**src/rtl/debug_scan_reader.sv**
```systemverilog
// Debug mux scanner: walks the mux select over all potential slots and the
// spike vector, streams HDR + samples (+ optional mod-256 sum) over valid/ready.
// Ports: clk, rst (async high); start/busy/done frame control;
//   cfg_out/cfg_en mux select write; dbg_in mux data; tx_data/tx_valid/tx_ready.
// Macro DEBUG_SCAN_CHECKSUM_EN appends the payload checksum byte.
module debug_scan_reader #(
  parameter int          NUM_POT   = 16,
  parameter logic [7:0]  SPIKE_SEL = 8'h10,
  parameter logic [7:0]  PARK_SEL  = 8'h10,
  parameter logic [7:0]  HDR_BYTE  = 8'hA5
) (
  input  logic       clk,
  input  logic       rst,
  input  logic       start,
  output logic       busy,
  output logic       done,
  output logic [7:0] cfg_out,
  output logic       cfg_en,
  input  logic [7:0] dbg_in,
  output logic [7:0] tx_data,
  output logic       tx_valid,
  input  logic       tx_ready
);

  localparam int IW = $clog2(NUM_POT + 1);
  localparam logic [IW-1:0] LAST = IW'(NUM_POT);

  typedef enum logic [2:0] {
    IDLE,
    HDR,
    SEL,
    SAMPLE,
    SEND,
`ifdef DEBUG_SCAN_CHECKSUM_EN
    CSUM,
`endif
    PARK,
    DONE
  } state_t;

  state_t        state_q, state_d;
  logic [IW-1:0] idx_q, idx_d;
  logic          busy_d, done_d, cfg_en_d, tx_valid_d;
  logic [7:0]    cfg_out_d, tx_data_d;
  logic          xfer;
`ifdef DEBUG_SCAN_CHECKSUM_EN
  logic [7:0]    sum_q, sum_d;
`endif

  // Slots below NUM_POT select a potential; the slot past them is the spikes.
  function automatic logic [7:0] sel_of(input logic [IW-1:0] i);
    return (i < LAST) ? 8'(i) : SPIKE_SEL;
  endfunction

  assign xfer = tx_valid & tx_ready;

  always_ff @(posedge clk or posedge rst) begin
    if (rst) begin
      state_q  <= IDLE;
      idx_q    <= '0;
      busy     <= 1'b0;
      done     <= 1'b0;
      cfg_out  <= 8'h00;
      cfg_en   <= 1'b0;
      tx_data  <= 8'h00;
      tx_valid <= 1'b0;
`ifdef DEBUG_SCAN_CHECKSUM_EN
      sum_q    <= 8'h00;
`endif
    end else begin
      state_q  <= state_d;
      idx_q    <= idx_d;
      busy     <= busy_d;
      done     <= done_d;
      cfg_out  <= cfg_out_d;
      cfg_en   <= cfg_en_d;
      tx_data  <= tx_data_d;
      tx_valid <= tx_valid_d;
`ifdef DEBUG_SCAN_CHECKSUM_EN
      sum_q    <= sum_d;
`endif
    end
  end

  // Outputs are next-state values registered above, so each strobe
  // is high during the cycle its state is occupied.
  always_comb begin
    state_d    = state_q;
    idx_d      = idx_q;
    busy_d     = busy;
    done_d     = 1'b0;
    cfg_en_d   = 1'b0;
    cfg_out_d  = cfg_out;
    tx_data_d  = tx_data;
    tx_valid_d = tx_valid;
`ifdef DEBUG_SCAN_CHECKSUM_EN
    sum_d      = sum_q;
`endif
    unique case (state_q)
      IDLE: begin
        idx_d = '0;
`ifdef DEBUG_SCAN_CHECKSUM_EN
        sum_d = 8'h00;
`endif
        if (start) begin
          state_d    = HDR;
          busy_d     = 1'b1;
          tx_valid_d = 1'b1;
          tx_data_d  = HDR_BYTE;
        end
      end
      HDR: begin
        if (xfer) begin
          tx_valid_d = 1'b0;
          state_d    = SEL;
          cfg_en_d   = 1'b1;
          cfg_out_d  = sel_of(idx_q);
        end
      end
      SEL: state_d = SAMPLE;
      SAMPLE: begin
        tx_data_d  = dbg_in;
        tx_valid_d = 1'b1;
`ifdef DEBUG_SCAN_CHECKSUM_EN
        sum_d      = sum_q + dbg_in;
`endif
        state_d    = SEND;
      end
      SEND: begin
        if (xfer) begin
          tx_valid_d = 1'b0;
          if (idx_q == LAST) begin
`ifdef DEBUG_SCAN_CHECKSUM_EN
            tx_valid_d = 1'b1;
            tx_data_d  = sum_q;
            state_d    = CSUM;
`else
            state_d    = PARK;
            cfg_en_d   = 1'b1;
            cfg_out_d  = PARK_SEL;
`endif
          end else begin
            idx_d     = idx_q + 1'b1;
            state_d   = SEL;
            cfg_en_d  = 1'b1;
            cfg_out_d = sel_of(idx_q + 1'b1);
          end
        end
      end
`ifdef DEBUG_SCAN_CHECKSUM_EN
      CSUM: begin
        if (xfer) begin
          tx_valid_d = 1'b0;
          state_d    = PARK;
          cfg_en_d   = 1'b1;
          cfg_out_d  = PARK_SEL;
        end
      end
`endif
      PARK: begin
        state_d = DONE;
        done_d  = 1'b1;
      end
      DONE: begin
        state_d = IDLE;
        busy_d  = 1'b0;
      end
      default: state_d = IDLE;
    endcase
  end

endmodule

```
**config.mk**
```make
export PLATFORM = asap7
export DESIGN_NAME = debug_scan_reader
export DESIGN_NICKNAME = d
export VERILOG_FILES = /design/src/rtl/debug_scan_reader.sv
export SDC_FILE = /design/constraint.sdc
export NUM_CORES = 1
export LEC_CHECK = 0
export ABC_CLOCK_PERIOD_IN_PS = 340
export BUFFER_PORTS_ARGS = -buffer_cell BUFx2_ASAP7_75t_R
export CORE_MARGIN = 1.5
export CORE_UTILIZATION = 50
export CORNER = WC
export DETAILED_ROUTE_END_ITERATION = 10
export PLACE_DENSITY = 0.73
export SLEW_MARGIN = 25
export SYNTH_ARGS = -nofsm -noshare
export SYNTH_HDL_FRONTEND = slang
export SYNTH_SLANG_ARGS = --single-unit
```
**constraint.sdc**
```tcl
# times in ps, capacitances in fF
create_clock -name clk -period 340 [get_ports clk]
set_clock_uncertainty 15 [all_clocks]
set_input_delay 17 -clock clk [delete_from_list [all_inputs] [get_ports clk]]
set_output_delay 17 -clock clk [all_outputs]
set_load 10 [all_outputs]
```
==> results.cfg, run 1 <==
[synth]
synth_top_area_share = 0.445
ys_warn_count = 1
synthTopCellsByArea = DFFASRHQNx1 (44%), INVx1 (4.9%), OAI22x1 (4.1%)
yosys.area.top_type = DFFASRHQNx1
synth-async-reset-ratio = 1.00
ys_ff_latch = 25
ys_types = 34
syn_inst = 148
synth_ff_type = DFFASRHQNx1
ys_top_cells_by_count = DFFASRHQNx1 (25), INVx1 (24), AO21x1 (9), BUFx2 (9)
syn_area_per_cell_um2 = 0.144
synth.most_common_cell = DFFASRHQNx1
synth_seq_area_share = 0.445
synth_area_um2 = 21.3

[job]
maxCapViolations = 0

[place]
port_buffers = 28
routabilityCongestion = 0.480
dpl.hpwl_um = 342
post_dp_cell_area_um2 = 26.1
placed_cells = 255
place_ws_ps = -11.7

[floorplanning]
die_y_um = 9.53
rows = 23
coreArea_um2 = 40.2
die_w_um = 9.53
ioPinCount = 32
dieArea_um2 = 90.8
start_util = 0.530

[timing]
max_slew_margin = 0.548
holdWs_ps = 2.29
fin_crit_sh = 1.02
tightestPinTransition_ps = 145
max_freq_mhz = 2880
finalSetupTns_ps = -37.5
timing.final.crit_period_ps = 348
rsz0062_at_grt = yes
finalWorstSetupSlack_ps = -7.54
setup_viol = 7
finalHoldViolCount = 0
slew_viol_final = 0

[pwr]
power_density_nw_per_um2 = 13300
power.switching_mw = 0.184
power_frac_clock = 0.096
p_int_mw = 0.203
vdd_drop_max_v = 0.00492
power.share.combinational = 0.659
switching_share = 0.475
power_mw = 0.387
pwr-share-seq = 0.245
power_leakage_nw = 315

[status]
status = complete, but fails checks
violations = setup timing

[critical_path]
crit_path_end = cfg_out[2]$_DFFE_PP0P_
worst-endpoint-arrival_ps = 378
critPathMaxStageDelay_ps = 125
path_cells = BUFx3 -> NAND2x2 -> OR4x1 -> XNOR2x2 -> OAI22x1
worstSetupStartpointType = flop
critPathCaptureType = flop
rr_worst_depth = 5
rrSetupSlack_ps = -8
startpoint = state_q[0]$_DFFE_PP0P_
required_ps = 370
critical-path-slowest-cell = DFFASRHQNx1
timing.rr.end = cfg_out[2]$_DFFE_PP0P_
r2r_start = state_q[0]$_DFFE_PP0P_
worstSetupPathType = reg -> reg
worstPathMaxFanout = 6

[finish]
fin_area_um2 = 29.2
area_growth_pct = 37.1
utilization = 0.726
final_cells = 288
antennaDiodeCount = 0
final_nets = 255
drive_gt1_frac = 0.467

[clock_tree]
cts-htree-levels = 1
clock-sinks = 25
cts_buffer_depth = 2
clk_pin_slew_ps = 69
clockRootBuffer = BUFx2
cts_tree = done
cts_made_buffers = 3
clk_latency_ps = 75

[drt]
via_per_inst = 5.69
firstDrtPassIters = 2
wl_per_cell_um = 1.57
ant_nets = 0
drcViolationCount = 0
drt-initial-drc-count = 41
num_vias = 1640
wl_um = 452

[grt]
grt_pass1_wl_um = 731
grt_max_degree = 16
grt_pass1_vias = 1616
grt.total_usage = 0.0624
grt_remaining_overflow = 0

[min_path]
hold_path.class = in -> async
[state kept, by name, indices dropped and copies added, names as in the netlist]
register,count
state_q,3
done,1
tx_data,8
busy,1
tx_valid,1
idx_q,5
cfg_en,1
cfg_out,5
[final cells by class]
class                      instances  area [um^2]
tap                               46         1.34
tie                               28         1.22
fill                             198         11.0
multi-input combinational         78         9.14
sequential                        25         9.48
inverter                          26         1.22
timing repair buffer              81         6.40
clock buffer                       4        0.423
[worst max-delay path, delay by kind of cell (launching register included)]
kind,cells,cell delay (ps)
DFF,1,125
and+or+nand+nor,2,58
xor gates and xnor gates,1,55
buffers and inverters,1,44
AOI/OAI and AO/OA,1,20
[worst min path at each step]
| stage | start | depth (start not counted) | to | slack [ps] |
|---|---|---|---|---|
| 6_report | rst | 4 | cfg_en$_DFF_PP0_ | 2 |
| 5_1_grt | dbg_in[5] | 4 | tx_data[5]$_DFFE_PP0P_ | 0.4 |
| 4_1_cts | dbg_in[5] | 4 | tx_data[5]$_DFFE_PP0P_ | 0.5 |
| 3_5_place_dp | dbg_in[5] | 2 | tx_data[5]$_DFFE_PP0P_ | 44 |
| 3_3_place_gp | dbg_in[2] | 2 | tx_data[2]$_DFFE_PP0P_ | 43 |
| 2_1_floorplan | dbg_in[0] | 1 | tx_data[0]$_DFFE_PP0P_ | 18 |
[cell usage in the layout (no fill, tap or decap), types with 2 or more instances in the layout]
master and instances:
OR5x1 2, AOI21x1 4, OAI21x1 3, XNOR2x2 2, OR4x1 6, OAI22x1 6
OA22x2 4, NAND2x2 3, NOR2x1 3, INVx2 2, BUFx3 9, AO21x1 9
OR3x1 5, BUFx6f 5, INVx1 23, OA21x2 5, AND4x1 3, BUFx2 70
XNOR2x1 3, DFFASRHQNx1 25, NAND2x1 2, TIELOx1 3, AO32x1 5, TIEHIx1 25
AND2x2 5
[power by group through the flow]
stage | Clock [mW] | Combinational (mW) | Sequential [mW]
6_report | 0.0374 | 0.255 | 0.0948
5_1_grt | 0.0391 | 0.265 | 0.0960
4_1_cts | 0.0376 | 0.249 | 0.0943
3_5_place_dp | 0 | 0.224 | 0.102
3_3_place_gp | 0 | 0.222 | 0.101
2_1_floorplan | 0 | 0.201 | 0.0967
[cell families (layout without fill, tap and decap cells)]
logic type	after synthesis	in the layout	synth area share
flip-flops	25	25	0.445
other	2	28	0.00410
XOR/XNOR	6	6	0.0479
AND/OR/NAND/NOR	32	32	0.146
buffers and inverters	43	111	0.134
AO/OA/AOI/OAI	40	40	0.223
[routing by layer]
metal  share of wire  wire, um  vias to the layer above  track usage
M5             0.022        10                        0       0.0142
M6                 0         0                        0            0
M3              0.54       244                       92        0.141
M2              0.35       157                      884        0.127
M4             0.086        39                       15       0.0178
M1                 -         -                      649            -
M7                 0         0                        -            0
[repair_timing]
action	CTS	global route
setup endpoints to repair	22	19
resized for setup	7	5
hold buffers	20	2
pin swaps	11	5
setup buffers	5	1
cloned	0	1
endpoints found under the hold margin	24	2
No activity file was read; power rests on OpenSTA's default activity.
==> run 2: changes to the inputs <==
--- a/config.mk
+++ b/config.mk
@@ -5,6 +5,7 @@
 export SDC_FILE = /design/constraint.sdc
 export NUM_CORES = 1
 export LEC_CHECK = 0
+export ABC_AREA = 1
 export ABC_CLOCK_PERIOD_IN_PS = 340
 export BUFFER_PORTS_ARGS = -buffer_cell BUFx2_ASAP7_75t_R
 export CORE_MARGIN = 1.5
==> results.cfg, run 2 <==
[timing]
holdWs_ps = 8.16
setup_viol = 23
fin_crit_sh = 1.10
max_slew_margin = 0.478
timing.final.crit_period_ps = 374
slew_viol_final = 0
rsz0062_at_grt = yes
finalSetupTns_ps = -599
finalWorstSetupSlack_ps = -34.2
tightestPinTransition_ps = 167
max_freq_mhz = 2670
finalHoldViolCount = 0

[drt]
drcViolationCount = 0
ant_nets = 0
wl_per_cell_um = 1.41
wl_um = 471
via_per_inst = 5.42
firstDrtPassIters = 4
num_vias = 1816
drt-initial-drc-count = 20

[pwr]
vdd_drop_max_v = 0.00386
power_leakage_nw = 363
power_frac_clock = 0.064
switching_share = 0.510
p_int_mw = 0.225
power.switching_mw = 0.234
pwr-share-seq = 0.222
power_density_nw_per_um2 = 13800
power.share.combinational = 0.715

[synth]
synth.most_common_cell = INVx1
synth_top_area_share = 0.407
ys_types = 30
synth_area_um2 = 23.3
syn_area_per_cell_um2 = 0.138
synthTopCellsByArea = DFFASRHQNx1 (41%), OAI21x1 (7.5%), NAND2x1 (7.1%)
ys_warn_count = 1
ys_ff_latch = 25
synth-async-reset-ratio = 1.00
syn_inst = 169
ys_top_cells_by_count = INVx1 (29), DFFASRHQNx1 (25), NAND2x1 (19)
yosys.area.top_type = DFFASRHQNx1
synth_seq_area_share = 0.407
synth_ff_type = DFFASRHQNx1

[finish]
final_cells = 335
fillers = 221
final_nets = 300
layout_commonest_cell = BUFx2
top_regs = tx_data x8, cfg_out x5, idx_q x5
utilization = 0.756
register_area_um2 = 9.48
regMostFlops = tx_data
drive_gt1_frac = 0.467
largest_reg_flops = 8
multi_input_area_um2 = 11.5
fin_area_um2 = 33.3
antennaDiodeCount = 0
area_growth_pct = 43.0
final_cell_mix = BUFx2 (84), INVx1 (28), DFFASRHQNx1 (25), TIEHIx1 (25), NAND2x1 (17)

[job]
maxCapViolations = 0

[clock_tree]
clk_pin_slew_ps = 65
cts_buffer_depth = 2
cts-htree-levels = 1
clockRootBuffer = BUFx2
clock-sinks = 25
cts_tree = done
clk_latency_ps = 73
cts_made_buffers = 3

[place]
port_buffers = 28
placed_cells = 295
post_dp_cell_area_um2 = 29.6
routabilityCongestion = 0.508
dpl.hpwl_um = 379

[critical_path]
required_ps = 368
worstSetupStartpointType = flop
worstSetupPathType = reg -> reg
worstPathMaxFanout = 8
critical-path-slowest-cell = DFFASRHQNx1
crit_family = simple AND/OR/NAND/NOR gates
worst-endpoint-arrival_ps = 403
path_buf_inv = 1
critPathCaptureType = flop
path_cells = NAND2x2 -> NOR2x2 -> BUFx3 -> NOR2x2 -> NOR2x2 -> OAI22x1
cp_common_cell = NOR2x2
critPathMaxStageDelay_ps = 132

[floorplanning]
rows = 24
ioPinCount = 32
coreArea_um2 = 44.1
die_w_um = 9.83
dieArea_um2 = 96.6
start_util = 0.529
die_y_um = 9.83

[grt]
grt_max_degree = 14
grt.total_usage = 0.0616
grt_pass1_wl_um = 799
grt_remaining_overflow = 0
grt_pass1_vias = 1797

[min_path]
hold_path.class = in -> async

[status]
status = complete, but fails checks
violations = setup timing
## run 2: changes by cell type in the layout (fill, tap and decap cells not counted), moves of 4 or more
cell / delta
OA22x2: -4
AO21x1: -6
NOR2x2: +5
INVx3: +4
INVx1: +5
BUFx2: +14
NOR2x1: +8
AOI21x1: +4
NAND2x1: +15
AO32x1: -5
OAI21x1: +12
## run 2: stage by stage
| step | total power, mW | worst slack [ps] |
|---|---|---|
| 2_1_floorplan | 0.332 | -46.8 |
| 3_3_place_gp | 0.386 | -35.5 |
| 3_5_place_dp | 0.391 | -45.8 |
| 4_1_cts | 0.453 | -34.8 |
| 5_1_grt | 0.476 | -47.6 |
| 6_report | 0.459 | -34.2 |
## run 2: cells by family after synthesis
logic type,Yosys count,synth area share
other cells,2,0.00375
buf+inv,46,0.120
xor+xnor,1,0.00688
simple gates,59,0.281
compound gates,36,0.182
flops,25,0.407
## run 2: layout make-up
class                      count  area share
inverter                      37      0.0560
clock buffer                   4     0.00875
tap                           48      0.0420
timing repair buffer          97       0.227
multi-input combinational     96       0.345
tie                           28      0.0367
sequential                    25       0.284
## run 2: final timing paths
check                                             from                     end  slack [ps]  depth (start not counted)
worst max-delay path            state_q[1]$_DFFE_PP0P_  tx_data[6]$_DFFE_PP0P_         -34                          6
worst max register to register  state_q[1]$_DFFE_PP0P_  tx_data[6]$_DFFE_PP0P_         -34                          6
min in group clk                                 start        busy$_DFFE_PP0P_          11                          4
worst min-delay path                               rst  tx_data[3]$_DFFE_PP0P_           8                          4
worst min register to register  tx_data[6]$_DFFE_PP0P_  tx_data[6]$_DFFE_PP0P_          68                          1
max in group asynchronous                          rst    idx_q[4]$_DFFE_PP0P_         168                          5
## run 2: power by group through the flow
stage / combinational (mW) / clock, mW / sequential, mW
4_1_cts: 0.321 / 0.0297 / 0.102
6_report: 0.328 / 0.0292 / 0.102
2_1_floorplan: 0.231 / 0 / 0.101
5_1_grt: 0.342 / 0.0315 / 0.103
3_5_place_dp: 0.286 / 0 / 0.105
3_3_place_gp: 0.282 / 0 / 0.105
## run 2: worst reg2reg max path: cells and delay by family, from the launching register on
kind / cells / stage delay [ps]
flip-flops: 1 / 132
AO/OA/AOI/OAI: 1 / 27
AND/OR/NAND/NOR: 4 / 135
buffers and inverters: 1 / 36
## run 2: metal layers
metal  part of all wire  GRT usage  wire length, um  vias to the layer above
M7                    0          0                0                        -
M6                    0          0                0                        0
M5                0.023     0.0154               11                        0
M4                0.081     0.0165               38                       16
M3                 0.52      0.134              247                       83
M2                 0.37      0.131              174                      991
M1                    -          -                -                      726
## run 2: timing repair
| action | in CTS | in global routing |
|---|---|---|
| setup endpoints to repair | 22 | 22 |
| hold buffers | 19 | 1 |
| pin swaps | 15 | 6 |
| setup buffers | 12 | 4 |
| gates resized for setup | 10 | 2 |
| hold endpoints to repair | 21 | 1 |
==> run 3: changes to the inputs <==
--- a/config.mk
+++ b/config.mk
@@ -9,11 +9,13 @@
 export ABC_CLOCK_PERIOD_IN_PS = 340
 export BUFFER_PORTS_ARGS = -buffer_cell BUFx2_ASAP7_75t_R
 export CORE_MARGIN = 1.5
-export CORE_UTILIZATION = 50
+export CORE_UTILIZATION = 40
 export CORNER = WC
 export DETAILED_ROUTE_END_ITERATION = 10
-export PLACE_DENSITY = 0.73
+export PLACE_DENSITY = 0.6
+export RECOVER_POWER = 25
 export SLEW_MARGIN = 25
 export SYNTH_ARGS = -nofsm -noshare
 export SYNTH_HDL_FRONTEND = slang
 export SYNTH_SLANG_ARGS = --single-unit
+export TNS_END_PERCENT = 30
==> results.cfg, run 3 (same netlist as run 2, synthesis figures left out) <==
[finish]
drive_gt1_frac = 0.448
antennaDiodeCount = 0
top_regs = tx_data x8, cfg_out x5, idx_q x5
largest_reg_flops = 8
final_cell_mix = BUFx2 (77), INVx1 (28), DFFASRHQNx1 (25), TIEHIx1 (25), NAND2x1 (18)
regMostFlops = tx_data
final_nets = 294
layout_commonest_cell = BUFx2
area_growth_pct = 41.2

[grt]
grt_max_degree = 26
grt.total_usage = 0.0499
grt_pass1_wl_um = 731
grt_remaining_overflow = 0
grt_pass1_vias = 1634

[timing]
slew_viol_final = 0
tightestPinTransition_ps = 164
holdWs_ps = -1.01
finalHoldViolCount = 6
rsz0062_at_grt = yes
max_slew_margin = 0.488
max_freq_mhz = 2710
finalWorstSetupSlack_ps = -29.4
setup_viol = 21
timing.final.crit_period_ps = 369
fin_crit_sh = 1.09

[clock_tree]
cts-htree-levels = 1
clk_pin_slew_ps = 75
cts_buffer_depth = 2
clk_latency_ps = 77
cts_made_buffers = 3
cts_tree = done
clockRootBuffer = BUFx2
clock-sinks = 25

[floorplanning]
coreArea_um2 = 55.5
ioPinCount = 32
start_util = 0.420
die_y_um = 10.6
rows = 27
dieArea_um2 = 113
die_w_um = 10.6

[critical_path]
path_buf_inv = 1
crit_family = simple AND/OR/NAND/NOR gates
critPathMaxStageDelay_ps = 134
critPathCaptureType = flop
critical-path-slowest-cell = DFFASRHQNx1
path_cells = NAND2x2 -> NOR2x2 -> INVx3 -> NOR2x2 -> NOR2x2 -> OA21x2
worstSetupPathType = reg -> reg
worst-endpoint-arrival_ps = 410
required_ps = 380
worstPathMaxFanout = 8
cp_common_cell = NOR2x2
worstSetupStartpointType = flop

[pwr]
vdd_drop_max_v = 0.00307
power_mw = 0.444
power_density_nw_per_um2 = 13500
power_leakage_nw = 362

[drt]
wl_per_cell_um = 1.31
firstDrtPassIters = 2
dr_wl_m4_um = 27
wl_um = 438
m3_length_um = 205
ant_nets = 0
drcViolationCount = 0
drt-initial-drc-count = 35
num_vias = 1694
drt-m2-wl_um = 184
via_per_inst = 5.06

[place]
routabilityCongestion = 0.533
dpl.hpwl_um = 355
port_buffers = 28
place_ws_ps = -31.8

[status]
violations = hold timing, setup timing
status = complete, but fails checks

[job]
maxCapViolations = 0

[min_path]
hold_path.class = in -> async
[run 3: stage by stage]
step,cells,TNS [ps],util,area [um^2]
6_report,335,-438,0.593,32.9
5_1_grt,335,-705,0.593,32.9
4_1_cts,331,-542,0.585,32.5
3_5_place_dp,307,-455,0.547,30.3
3_3_place_gp,307,-363,0.547,30.3
2_1_floorplan,195,-381,-,24.5
[run 3: power by group]
group	switching, mW	internal (mW)	leakage [nW]
Sequential	0.0145	0.0882	55.9
Combinational	0.192	0.119	302
Clock	0.0225	0.00852	4.24
[run 3: repair_timing]
item                                    in CTS  in global routing
setup buffers                                0                  4
pin swaps                                    8                 12
gates resized for setup                     11                  7
endpoints found under the hold margin       38                  0
endpoints found under the setup margin      23                 24
hold buffers                                20                  0
[run 3: worst reg2reg max path, stage by stage (launching register included)]
cell and delay, ps:
DFFASRHQNx1 134, NAND2x2 54, NOR2x2 29, INVx3 20, NOR2x2 20, NOR2x2 36, OA21x2 42
[run 3: cell type report]
| class | instances | area, um^2 |
|---|---|---|
| Fill cell | 312 | 22.6 |
| Clock inverter | 1 | 0.0875 |
| Tap cell | 54 | 1.57 |
| Multi-Input combinational cell | 96 | 11.2 |
| Tie cell | 28 | 1.22 |
| Sequential cell | 25 | 9.48 |
| Inverter | 37 | 1.84 |
| Timing Repair Buffer | 91 | 7.29 |
| Clock buffer | 3 | 0.219 |
[run 3: path summary, 6_finish.rpt]
| path | depth (start not counted) | start | to | slack, ps |
|---|---|---|---|---|
| min reg2reg | 1 | tx_data[1]$_DFFE_PP0P_ | tx_data[1]$_DFFE_PP0P_ | 66 |
| max in group asynchronous | 4 | rst | state_q[1]$_DFFE_PP0P_ | 262 |
| min in group clk | 5 | start | tx_data[1]$_DFFE_PP0P_ | 5 |
| max | 6 | state_q[0]$_DFFE_PP0P_ | tx_data[5]$_DFFE_PP0P_ | -29 |
| max reg2reg | 6 | state_q[0]$_DFFE_PP0P_ | tx_data[5]$_DFFE_PP0P_ | -29 |
| min | 4 | rst | cfg_en$_DFF_PP0_ | -1 |
[run 3: layer usage]
metal	global-route usage	vias to the layer above	share of wire
M6	0	0	0
M7	0	-	0
M4	0.0104	18	0.062
M5	0.0148	0	0.046
M3	0.100	66	0.47
M1	-	714	-
M2	0.116	896	0.42
